$ cat src/rtl/key_conditioner.sv
// Push-button front end: two-flop sync, per-key debounce, press/release pulses and a step-enable tick.
// Define KEY_AUTOREPEAT_EN to make a held key re-pulse key_press after REPEAT_DELAY, then every REPEAT_PERIOD.
module key_conditioner #(
    parameter int unsigned NUM_KEYS        = 4,
    parameter int unsigned DEBOUNCE_CYCLES = 250000,
    parameter int unsigned TICK_DIV        = 4194304,
    parameter int unsigned REPEAT_DELAY    = 25000000,
    parameter int unsigned REPEAT_PERIOD   = 5000000
) (
    input  logic                CLOCK_50,
    input  logic                reset,
    input  logic [NUM_KEYS-1:0] KEY,
    output logic [NUM_KEYS-1:0] key_level,
    output logic [NUM_KEYS-1:0] key_press,
    output logic [NUM_KEYS-1:0] key_release,
    output logic                tick
);

    localparam int unsigned CW = $clog2(DEBOUNCE_CYCLES + 1);
    localparam int unsigned TW = $clog2(TICK_DIV);
    localparam logic [CW-1:0] CNT_LAST = CW'(DEBOUNCE_CYCLES - 1);
    localparam logic [TW-1:0] TC_LAST  = TW'(TICK_DIV - 1);

    if (DEBOUNCE_CYCLES < 1 || TICK_DIV < 2 || REPEAT_DELAY < 1 || REPEAT_PERIOD < 1) begin : g_param_check
        $error("key_conditioner: illegal parameter value");
    end

    logic [NUM_KEYS-1:0] sync1_q, sync2_q;
    logic [NUM_KEYS-1:0] sync_pressed;
    logic [NUM_KEYS-1:0] level_q, level_d;
    logic [NUM_KEYS-1:0] press_q, press_d;
    logic [NUM_KEYS-1:0] release_q, release_d;
    logic [NUM_KEYS-1:0] accept;
    logic [NUM_KEYS-1:0] rep_fire;
    logic [CW-1:0]       cnt_q [NUM_KEYS];
    logic [CW-1:0]       cnt_d [NUM_KEYS];
    logic [TW-1:0]       tc_q, tc_d;
    logic                tick_q, tick_d;

    assign sync_pressed = ~sync2_q;

    always_comb begin
        level_d = level_q;
        accept  = '0;
        for (int unsigned i = 0; i < NUM_KEYS; i++) begin
            cnt_d[i] = '0;
            if (sync_pressed[i] != level_q[i]) begin
                if (cnt_q[i] == CNT_LAST) begin
                    level_d[i] = sync_pressed[i];
                    accept[i]  = 1'b1;
                end else begin
                    cnt_d[i] = cnt_q[i] + CW'(1);
                end
            end
        end
        press_d   = (accept & sync_pressed) | rep_fire;
        release_d = accept & ~sync_pressed;
    end

`ifdef KEY_AUTOREPEAT_EN
    localparam int unsigned RMAX = (REPEAT_DELAY > REPEAT_PERIOD) ? REPEAT_DELAY : REPEAT_PERIOD;
    localparam int unsigned RW   = $clog2(RMAX + 1);
    localparam logic [RW-1:0] RD_LAST = RW'(REPEAT_DELAY - 1);
    localparam logic [RW-1:0] RP_LAST = RW'(REPEAT_PERIOD - 1);

    logic [RW-1:0]       rcnt_q [NUM_KEYS];
    logic [RW-1:0]       rcnt_d [NUM_KEYS];
    logic [NUM_KEYS-1:0] rphase_q, rphase_d;

    // Repeat timing restarts on every accepted level change, so a release edge never also fires a repeat.
    always_comb begin
        rep_fire = '0;
        rphase_d = '0;
        for (int unsigned i = 0; i < NUM_KEYS; i++) begin
            rcnt_d[i] = '0;
            if (level_q[i] && !accept[i]) begin
                rphase_d[i] = rphase_q[i];
                if (rcnt_q[i] == (rphase_q[i] ? RP_LAST : RD_LAST)) begin
                    rep_fire[i] = 1'b1;
                    rphase_d[i] = 1'b1;
                end else begin
                    rcnt_d[i] = rcnt_q[i] + RW'(1);
                end
            end
        end
    end

    always_ff @(posedge CLOCK_50) begin
        if (reset) begin
            rphase_q <= '0;
            for (int unsigned i = 0; i < NUM_KEYS; i++) rcnt_q[i] <= '0;
        end else begin
            rphase_q <= rphase_d;
            for (int unsigned i = 0; i < NUM_KEYS; i++) rcnt_q[i] <= rcnt_d[i];
        end
    end
`else
    assign rep_fire = '0;
`endif

    always_comb begin
        tick_d = (tc_q == TC_LAST);
        tc_d   = tick_d ? '0 : tc_q + TW'(1);
    end

    always_ff @(posedge CLOCK_50) begin
        if (reset) begin
            sync1_q   <= '1;
            sync2_q   <= '1;
            level_q   <= '0;
            press_q   <= '0;
            release_q <= '0;
            tc_q      <= '0;
            tick_q    <= 1'b0;
            for (int unsigned i = 0; i < NUM_KEYS; i++) cnt_q[i] <= '0;
        end else begin
            sync1_q   <= KEY;
            sync2_q   <= sync1_q;
            level_q   <= level_d;
            press_q   <= press_d;
            release_q <= release_d;
            tc_q      <= tc_d;
            tick_q    <= tick_d;
            for (int unsigned i = 0; i < NUM_KEYS; i++) cnt_q[i] <= cnt_d[i];
        end
    end

    assign key_level   = level_q;
    assign key_press   = press_q;
    assign key_release = release_q;
    assign tick        = tick_q;

endmodule

$ cat config.mk
export PLATFORM = ihp-sg13g2
export DESIGN_NAME = key_conditioner
export DESIGN_NICKNAME = d
export VERILOG_FILES = /design/src/rtl/key_conditioner.sv
export SDC_FILE = /design/constraint.sdc
export NUM_CORES = 1
export LEC_CHECK = 0
export CORE_UTILIZATION = 44
export CTS_CLUSTER_DIAMETER = 30
export CTS_CLUSTER_SIZE = 4
export DETAILED_ROUTE_END_ITERATION = 7
export DONT_BUFFER_PORTS = 1
export PLACE_DENSITY_LB_ADDON = 0.2
export SETUP_SLACK_MARGIN = 0.1
export SLEW_MARGIN = 20
export SYNTH_ARGS = -nofsm -noshare
export SYNTH_HDL_FRONTEND = slang
export SYNTH_SLANG_ARGS = --single-unit
$ cat constraint.sdc
create_clock -name CLOCK_50 -period 1.3 [get_ports CLOCK_50]
set_input_delay 0.195 -clock CLOCK_50 [delete_from_list [all_inputs] [get_ports CLOCK_50]]
set_output_delay 0.195 -clock CLOCK_50 [all_outputs]
set_load 0.005 [all_outputs]
==> impl_metrics.py, run 1 <==
metrics = {
    "outcome": {
        "outcome": "complete, but fails checks",
        "violations": "max-fanout violations",
    },
    "floorplanning": {
        "die_width_um": 191,
        "coreArea_sq_um": 23400,
        "nWellTaps": 0,
        "die_y_um": 191,
        "dieArea_sq_um": 36300,
        "pin_count": 19,
        "start_util_pct": 45.4,
        "row_count": 40,
    },
    "timing": {
        "maxSlewHeadroom_pct": 83.8,
        "fmaxAchievable_mhz": 843,
        "setup_viol": 0,
        "setup_ws_ps": 114,
        "rsz0062_at_grt": "yes",
        "fin_worst_skew_ps": 6.85,
        "fin_setup_tns_ps": 0,
        "hold_viol_final": 0,
        "fin_crit_sh_pct": 91.3,
        "worst_pin_slew_ps": 406,
        "drv_fanout": 1,
        "drv_slew": 0,
        "fin_crit_ps": 1190,
    },
    "flow_run": {
        "maxCapViolCount": 0,
    },
    "final_layout": {
        "layout.nets": 808,
        "fin_area_sq_um": 13500,
        "area_growth_pct": 27.1,
        "multi_input_area_sq_um": 4350,
        "final_util_pct": 57.7,
        "seqCellArea_sq_um": 5650,
        "diodes": 0,
        "drive_gt1_share_pct": 12.3,
        "fill_cells": 1265,
    },
    "synthesis": {
        "synth.distinct_cells": 33,
        "yosysMostFrequentCell": "dfrbpq_1",
        "yosys_warnings": 1,
        "yosys.area.top_type": "dfrbpq_1",
        "seq_area_frac_synth_pct": 52.9,
        "synth_common_cells": "dfrbpq_1 (115), nor3_1 (71), xnor2_1 (50)",
        "ys_seq_elements": 115,
        "synth.avg_cell_area_sq_um": 18.1,
        "synthFlopType": "dfrbpq_1",
        "synth_area_leaders": "dfrbpq_1 (53%), xnor2_1 (6.8%), nor3_1 (6.0%)",
        "yosysTopAreaCellShare_pct": 52.9,
        "synthCells": 587,
        "synth_area_sq_um": 10700,
    },
    "worst_setup_path": {
        "cp-start-kind": "flop",
        "worstPathRequired_ps": 1530,
        "crit_slowest_cell": "dfrbpq_2",
        "crit_chain": "and4_1 > nand4_1 > buf_2 > buf_1 > or4_1 > a21oi_1",
        "critPathArrivalTime_ps": 1420,
        "path_class": "flop to flop",
        "crit_path_end_kind": "flop",
        "r2r_cells": 6,
        "critPathBufInv": 2,
        "worstPathMaxFanout": 5,
        "cpLargestDelayFamily": "simple AND/OR/NAND/NOR gates",
        "crit_path_max_incr_delay_ps": 200,
        "crit_cells": 6,
    },
    "clock_network": {
        "cts-root-buf": "buf_8",
        "cts_tree": "done",
        "htree_levels": 5,
        "clockBufferDepth": 3,
        "clk_pin_slew_worst_paths_ps": 20,
        "cts.sinks": 115,
        "cts_buffers": 49,
        "clock_latency_ps": 370,
    },
    "global_route": {
        "grt_max_degree": 17,
        "grt_pass1_vias": 4582,
        "grt_pass1_wl_um": 27000,
        "grt.total_usage_pct": 6.26,
        "overflow": 0,
        "antenna_found_initial": 0,
    },
    "detailed_routing": {
        "dr_wl_metal3_um": 6980,
        "vias": 4553,
        "wl_metal2_um": 9130,
        "drt_wl_total_um": 16500,
        "drc_errors": 0,
        "ant_nets": 0,
        "drt_first_pass_iters": 4,
        "wl_metal4_um": 374,
        "drt_iter0_drc": 322,
        "avgRoutedWirePerCell_um": 20.3,
        "viasPerCell": 5.60,
    },
    "placed_design": {
        "place_hpwl_um": 10900,
        "io_buffer_count": 0,
        "gp_congestion": 0.461,
        "place_area_sq_um": 11400,
        "dp_slack_ps": 56.5,
    },
    "min_path": {
        "hp-class": "input pin to flop",
        "worstHoldPathCells": 3,
    },
    "power": {
        "power_per_cell_area_nw_per_um2": 740,
        "ir_drop_v": 0.0170,
        "leakagePower_uw": 0.691,
    },
}
-- routing by layer --
| layer | vias to the layer above | GRT usage, % | share of wire (%) |
|---|---|---|---|
| Metal5 | - | 0 | 0 |
| Metal4 | 0 | 0 | 2.3 |
| Metal3 | 75 | 9.78 | 42 |
| Metal2 | 2020 | 15.9 | 55 |
| Metal1 | 2458 | - | - |
-- placed cells by master (no fill, tap or decap), types with 9 or more instances in the layout --
| cell | netlist | routed |
|---|---|---|
| nor2_1 | 46 | 46 |
| a21oi_1 | 10 | 9 |
| nand2_1 | 23 | 23 |
| dlygate4sd3_1 | 0 | 18 |
| dfrbpq_2 | 0 | 10 |
| or2_1 | 10 | 10 |
| nand4_1 | 28 | 28 |
| tiehi | 1 | 115 |
| buf_2 | 21 | 17 |
| xor2_1 | 23 | 23 |
| xnor2_1 | 50 | 50 |
| and3_1 | 13 | 13 |
| nor4_1 | 28 | 23 |
| dfrbpq_1 | 115 | 105 |
| inv_1 | 23 | 36 |
| nand3_1 | 25 | 25 |
| buf_16 | 0 | 16 |
| buf_8 | 5 | 35 |
| nor3_1 | 71 | 71 |
| o21ai_1 | 14 | 14 |
| buf_1 | 13 | 62 |
| nor4_2 | 5 | 10 |
-- tightest hold or removal path, stage by stage --
cell and delay [ps]:
inv_1 130, buf_1 120, and3_1 70
-- state kept, by name, indices dropped and copies added, names as in the netlist --
signal / flops
key_release: 4
key_level: 4
tick: 1
sync1_q: 4
sync2_q: 4
cnt_q: 72
key_press: 4
tc_q: 22
-- repair_timing --
item,in CTS,in global routing
hold buffers,18,0
pin swaps,1,14
setup endpoints to repair,4,63
resized for setup,2,31
setup buffers,4,19
hold endpoints to repair,18,0
-- layout make-up --
class	count	share of cell area, %
Multi-Input combinational cell	395	32.1
Clock inverter	13	0.523
Tie cell	115	6.17
Clock buffer	49	11.1
Sequential cell	115	41.8
Inverter	23	0.925
Timing Repair Buffer	103	7.41
-- where the power goes --
group	internal, uW	total (uW)	switching, uW
Clock	3670	5080	1420
Sequential	4800	4810	9.83
Combinational	44.5	122	77.1
Total	8510	10000	1500
-- path summary, 6_finish.rpt --
| check | startpoint | to | slack [ps] |
|---|---|---|---|
| worst max-delay path | tc_q[10] | tc_q[18] | 110 |
| worst min-delay path | reset | key_release[3] | 190 |
| worst max register to register | tc_q[10] | tc_q[18] | 110 |
| worst min register to register | cnt_q[1][0] | cnt_q[1][0] | 280 |
-- per-stage QoR --
step           power (uW)  hold slack [ps]  cells
5_1_grt             10300              205    813
6_report            10000              193    813
2_1_floorplan        4920              266    701
3_3_place_gp         4930              276    709
4_1_cts             10100              196    793
3_5_place_dp         4930              278    709
-- kinds of logic (layout without fill, tap and decap cells) --
group                     Yosys count  in the layout  share of synthesized area (%)
other                               1            115                         0.0681
DFF                               115            115                           52.9
xor gates and xnor gates           73             73                           9.95
buffers and inverters              76            188                           6.87
and+or+nand+nor                   287            287                           26.4
AOI/OAI and AO/OA                  27             27                           2.44
muxes                               8              8                           1.36
No activity file was read; power rests on OpenSTA's default activity.
==> inputs of run 2 (changes only) <==
Settings changed: CORE_ASPECT_RATIO from default to 0.75.
==> run 2 against run 1 <==
The flow finishes with violations (negative hold slack, max-fanout violations). Via count decreased by 2.0%. Clock-buffer cell count unchanged. Highest routed layer unchanged. First-iteration DRC count decreased by 35%. Largest cell class unchanged.
==> impl_metrics.py, run 2 (synthesized netlist as in run 1, its figures left out) <==
metrics = {
    "outcome": {
        "outcome": "complete, but fails checks",
        "violations": "negative hold slack, max-fanout violations",
    },
    "global_route": {
        "grt_pass1_vias": 4595,
        "grt_pass1_wl_um": 26500,
        "grt_max_degree": 18,
        "overflow": 0,
        "grt.total_usage_pct": 6.07,
        "antenna_found_initial": 0,
    },
    "power": {
        "leakagePower_uw": 0.713,
        "power_per_cell_area_nw_per_um2": 740,
        "ir_drop_v": 0.00816,
    },
    "floorplanning": {
        "start_util_pct": 45.0,
        "pin_count": 19,
        "coreArea_sq_um": 23700,
        "dieArea_sq_um": 36400,
        "nWellTaps": 0,
        "die_y_um": 170,
        "die_width_um": 215,
        "row_count": 35,
    },
    "timing": {
        "worst_pin_slew_ps": 295,
        "fin_crit_ps": 1190,
        "fin_worst_skew_ps": 7.12,
        "drv_slew": 0,
        "drv_fanout": 1,
        "rsz0062_at_grt": "yes",
        "fin_crit_sh_pct": 91.6,
        "fin_setup_tns_ps": 0,
        "setup_viol": 0,
        "hold_viol_final": 2,
        "holdWs_ps": -3.74,
        "fmaxAchievable_mhz": 840,
        "maxSlewHeadroom_pct": 88.2,
    },
    "final_layout": {
        "top_regs": "cnt_q x72, tc_q x22",
        "diodes": 0,
        "fin_cells": 807,
        "fill_cells": 1270,
        "mostFrequentLayoutCells": "tiehi (115), dfrbpq_1 (109), nor3_1 (70), buf_1 (60), xnor2_1 (50)",
        "seqCellArea_sq_um": 5640,
        "largest_reg_flops": 72,
        "multi_input_area_sq_um": 4410,
        "mostFrequentLayoutCell": "tiehi",
        "drive_gt1_share_pct": 12.5,
        "fin_area_sq_um": 13500,
        "area_growth_pct": 26.8,
        "final_util_pct": 57.0,
        "layout.nets": 802,
        "top_register": "cnt_q",
    },
    "detailed_routing": {
        "avgRoutedWirePerCell_um": 20.0,
        "viasPerCell": 5.53,
        "drt_iter0_drc": 210,
        "drt_first_pass_iters": 4,
        "drc_errors": 0,
        "drt_wl_total_um": 16100,
        "vias": 4463,
        "ant_nets": 0,
    },
    "placed_design": {
        "dp_cells": 698,
        "place_hpwl_um": 10600,
        "io_buffer_count": 0,
        "gp_congestion": 0.440,
        "place_area_sq_um": 11200,
    },
    "worst_setup_path": {
        "crit_slowest_cell": "dfrbpq_2",
        "worstPathMaxFanout": 4,
        "critPathArrivalTime_ps": 1430,
        "cp-start-kind": "flop",
        "crit_path_end_kind": "flop",
        "worstPathRequired_ps": 1540,
        "crit_path_max_incr_delay_ps": 200,
        "cpLargestDelayFamily": "simple AND/OR/NAND/NOR gates",
        "crit_chain": "and4_1 > nand4_1 > buf_2 > buf_1 > nor4_2 > mux2_1",
        "path_class": "flop to flop",
        "critPathBufInv": 2,
    },
    "min_path": {
        "hp-class": "input pin to flop",
    },
    "clock_network": {
        "cts-root-buf": "buf_8",
        "cts.sinks": 115,
        "clock_latency_ps": 360,
        "cts_tree": "done",
        "htree_levels": 5,
        "clk_pin_slew_worst_paths_ps": 20,
        "cts_buffers": 49,
        "clockBufferDepth": 3,
    },
    "flow_run": {
        "maxCapViolCount": 0,
    },
}
run 2: what timing repair did:
action / in CTS / in global routing
resized for setup: 7 / 34
hold endpoints to repair: 15 / 1
hold buffers: 14 / 1
endpoints found under the setup margin: 25 / 81
setup buffers: 4 / 28
pin swaps: 1 / 21
run 2: power by group:
group	internal, uW	switching (uW)
registers	4800	10.8
clock network	3670	1400
logic	41.2	73.4
run 2: stage by stage:
stage | setup WS (ps) | total power, uW
floorplan | 159 | 4920
global placement | 63.6 | 4920
detailed placement | 43.6 | 4920
CTS | 84.9 | 10100
global route | 49.5 | 10300
finish | 109 | 9990
run 2: path summary, 6_finish.rpt:
check | startpoint | depth (start not counted) | endpoint | slack (ps)
worst max-delay path | tc_q[9] | 6 | tc_q[21] | 110
worst min-delay path | reset | 1 | sync2_q[1] | -4
worst max register to register | tc_q[9] | 6 | tc_q[21] | 110
worst min register to register | tc_q[0] | 1 | tc_q[0] | 280
run 2: per-layer routing:
metal	wire length, um	global-route usage, %	vias to the layer above
Metal5	0	0	-
Metal3	7120	10.2	39
Metal1	-	-	2453
Metal4	152	0	0
Metal2	8840	14.5	1971
run 2: final cells by class:
| class | instances | area share, % |
|---|---|---|
| inverters | 23 | 0.927 |
| tie cells | 115 | 6.18 |
| clock buffers | 49 | 11.1 |
| repair buffers | 97 | 6.79 |
| flip-flops and latches | 115 | 41.8 |
| multi-input cells | 395 | 32.6 |
| clock inverters | 13 | 0.524 |
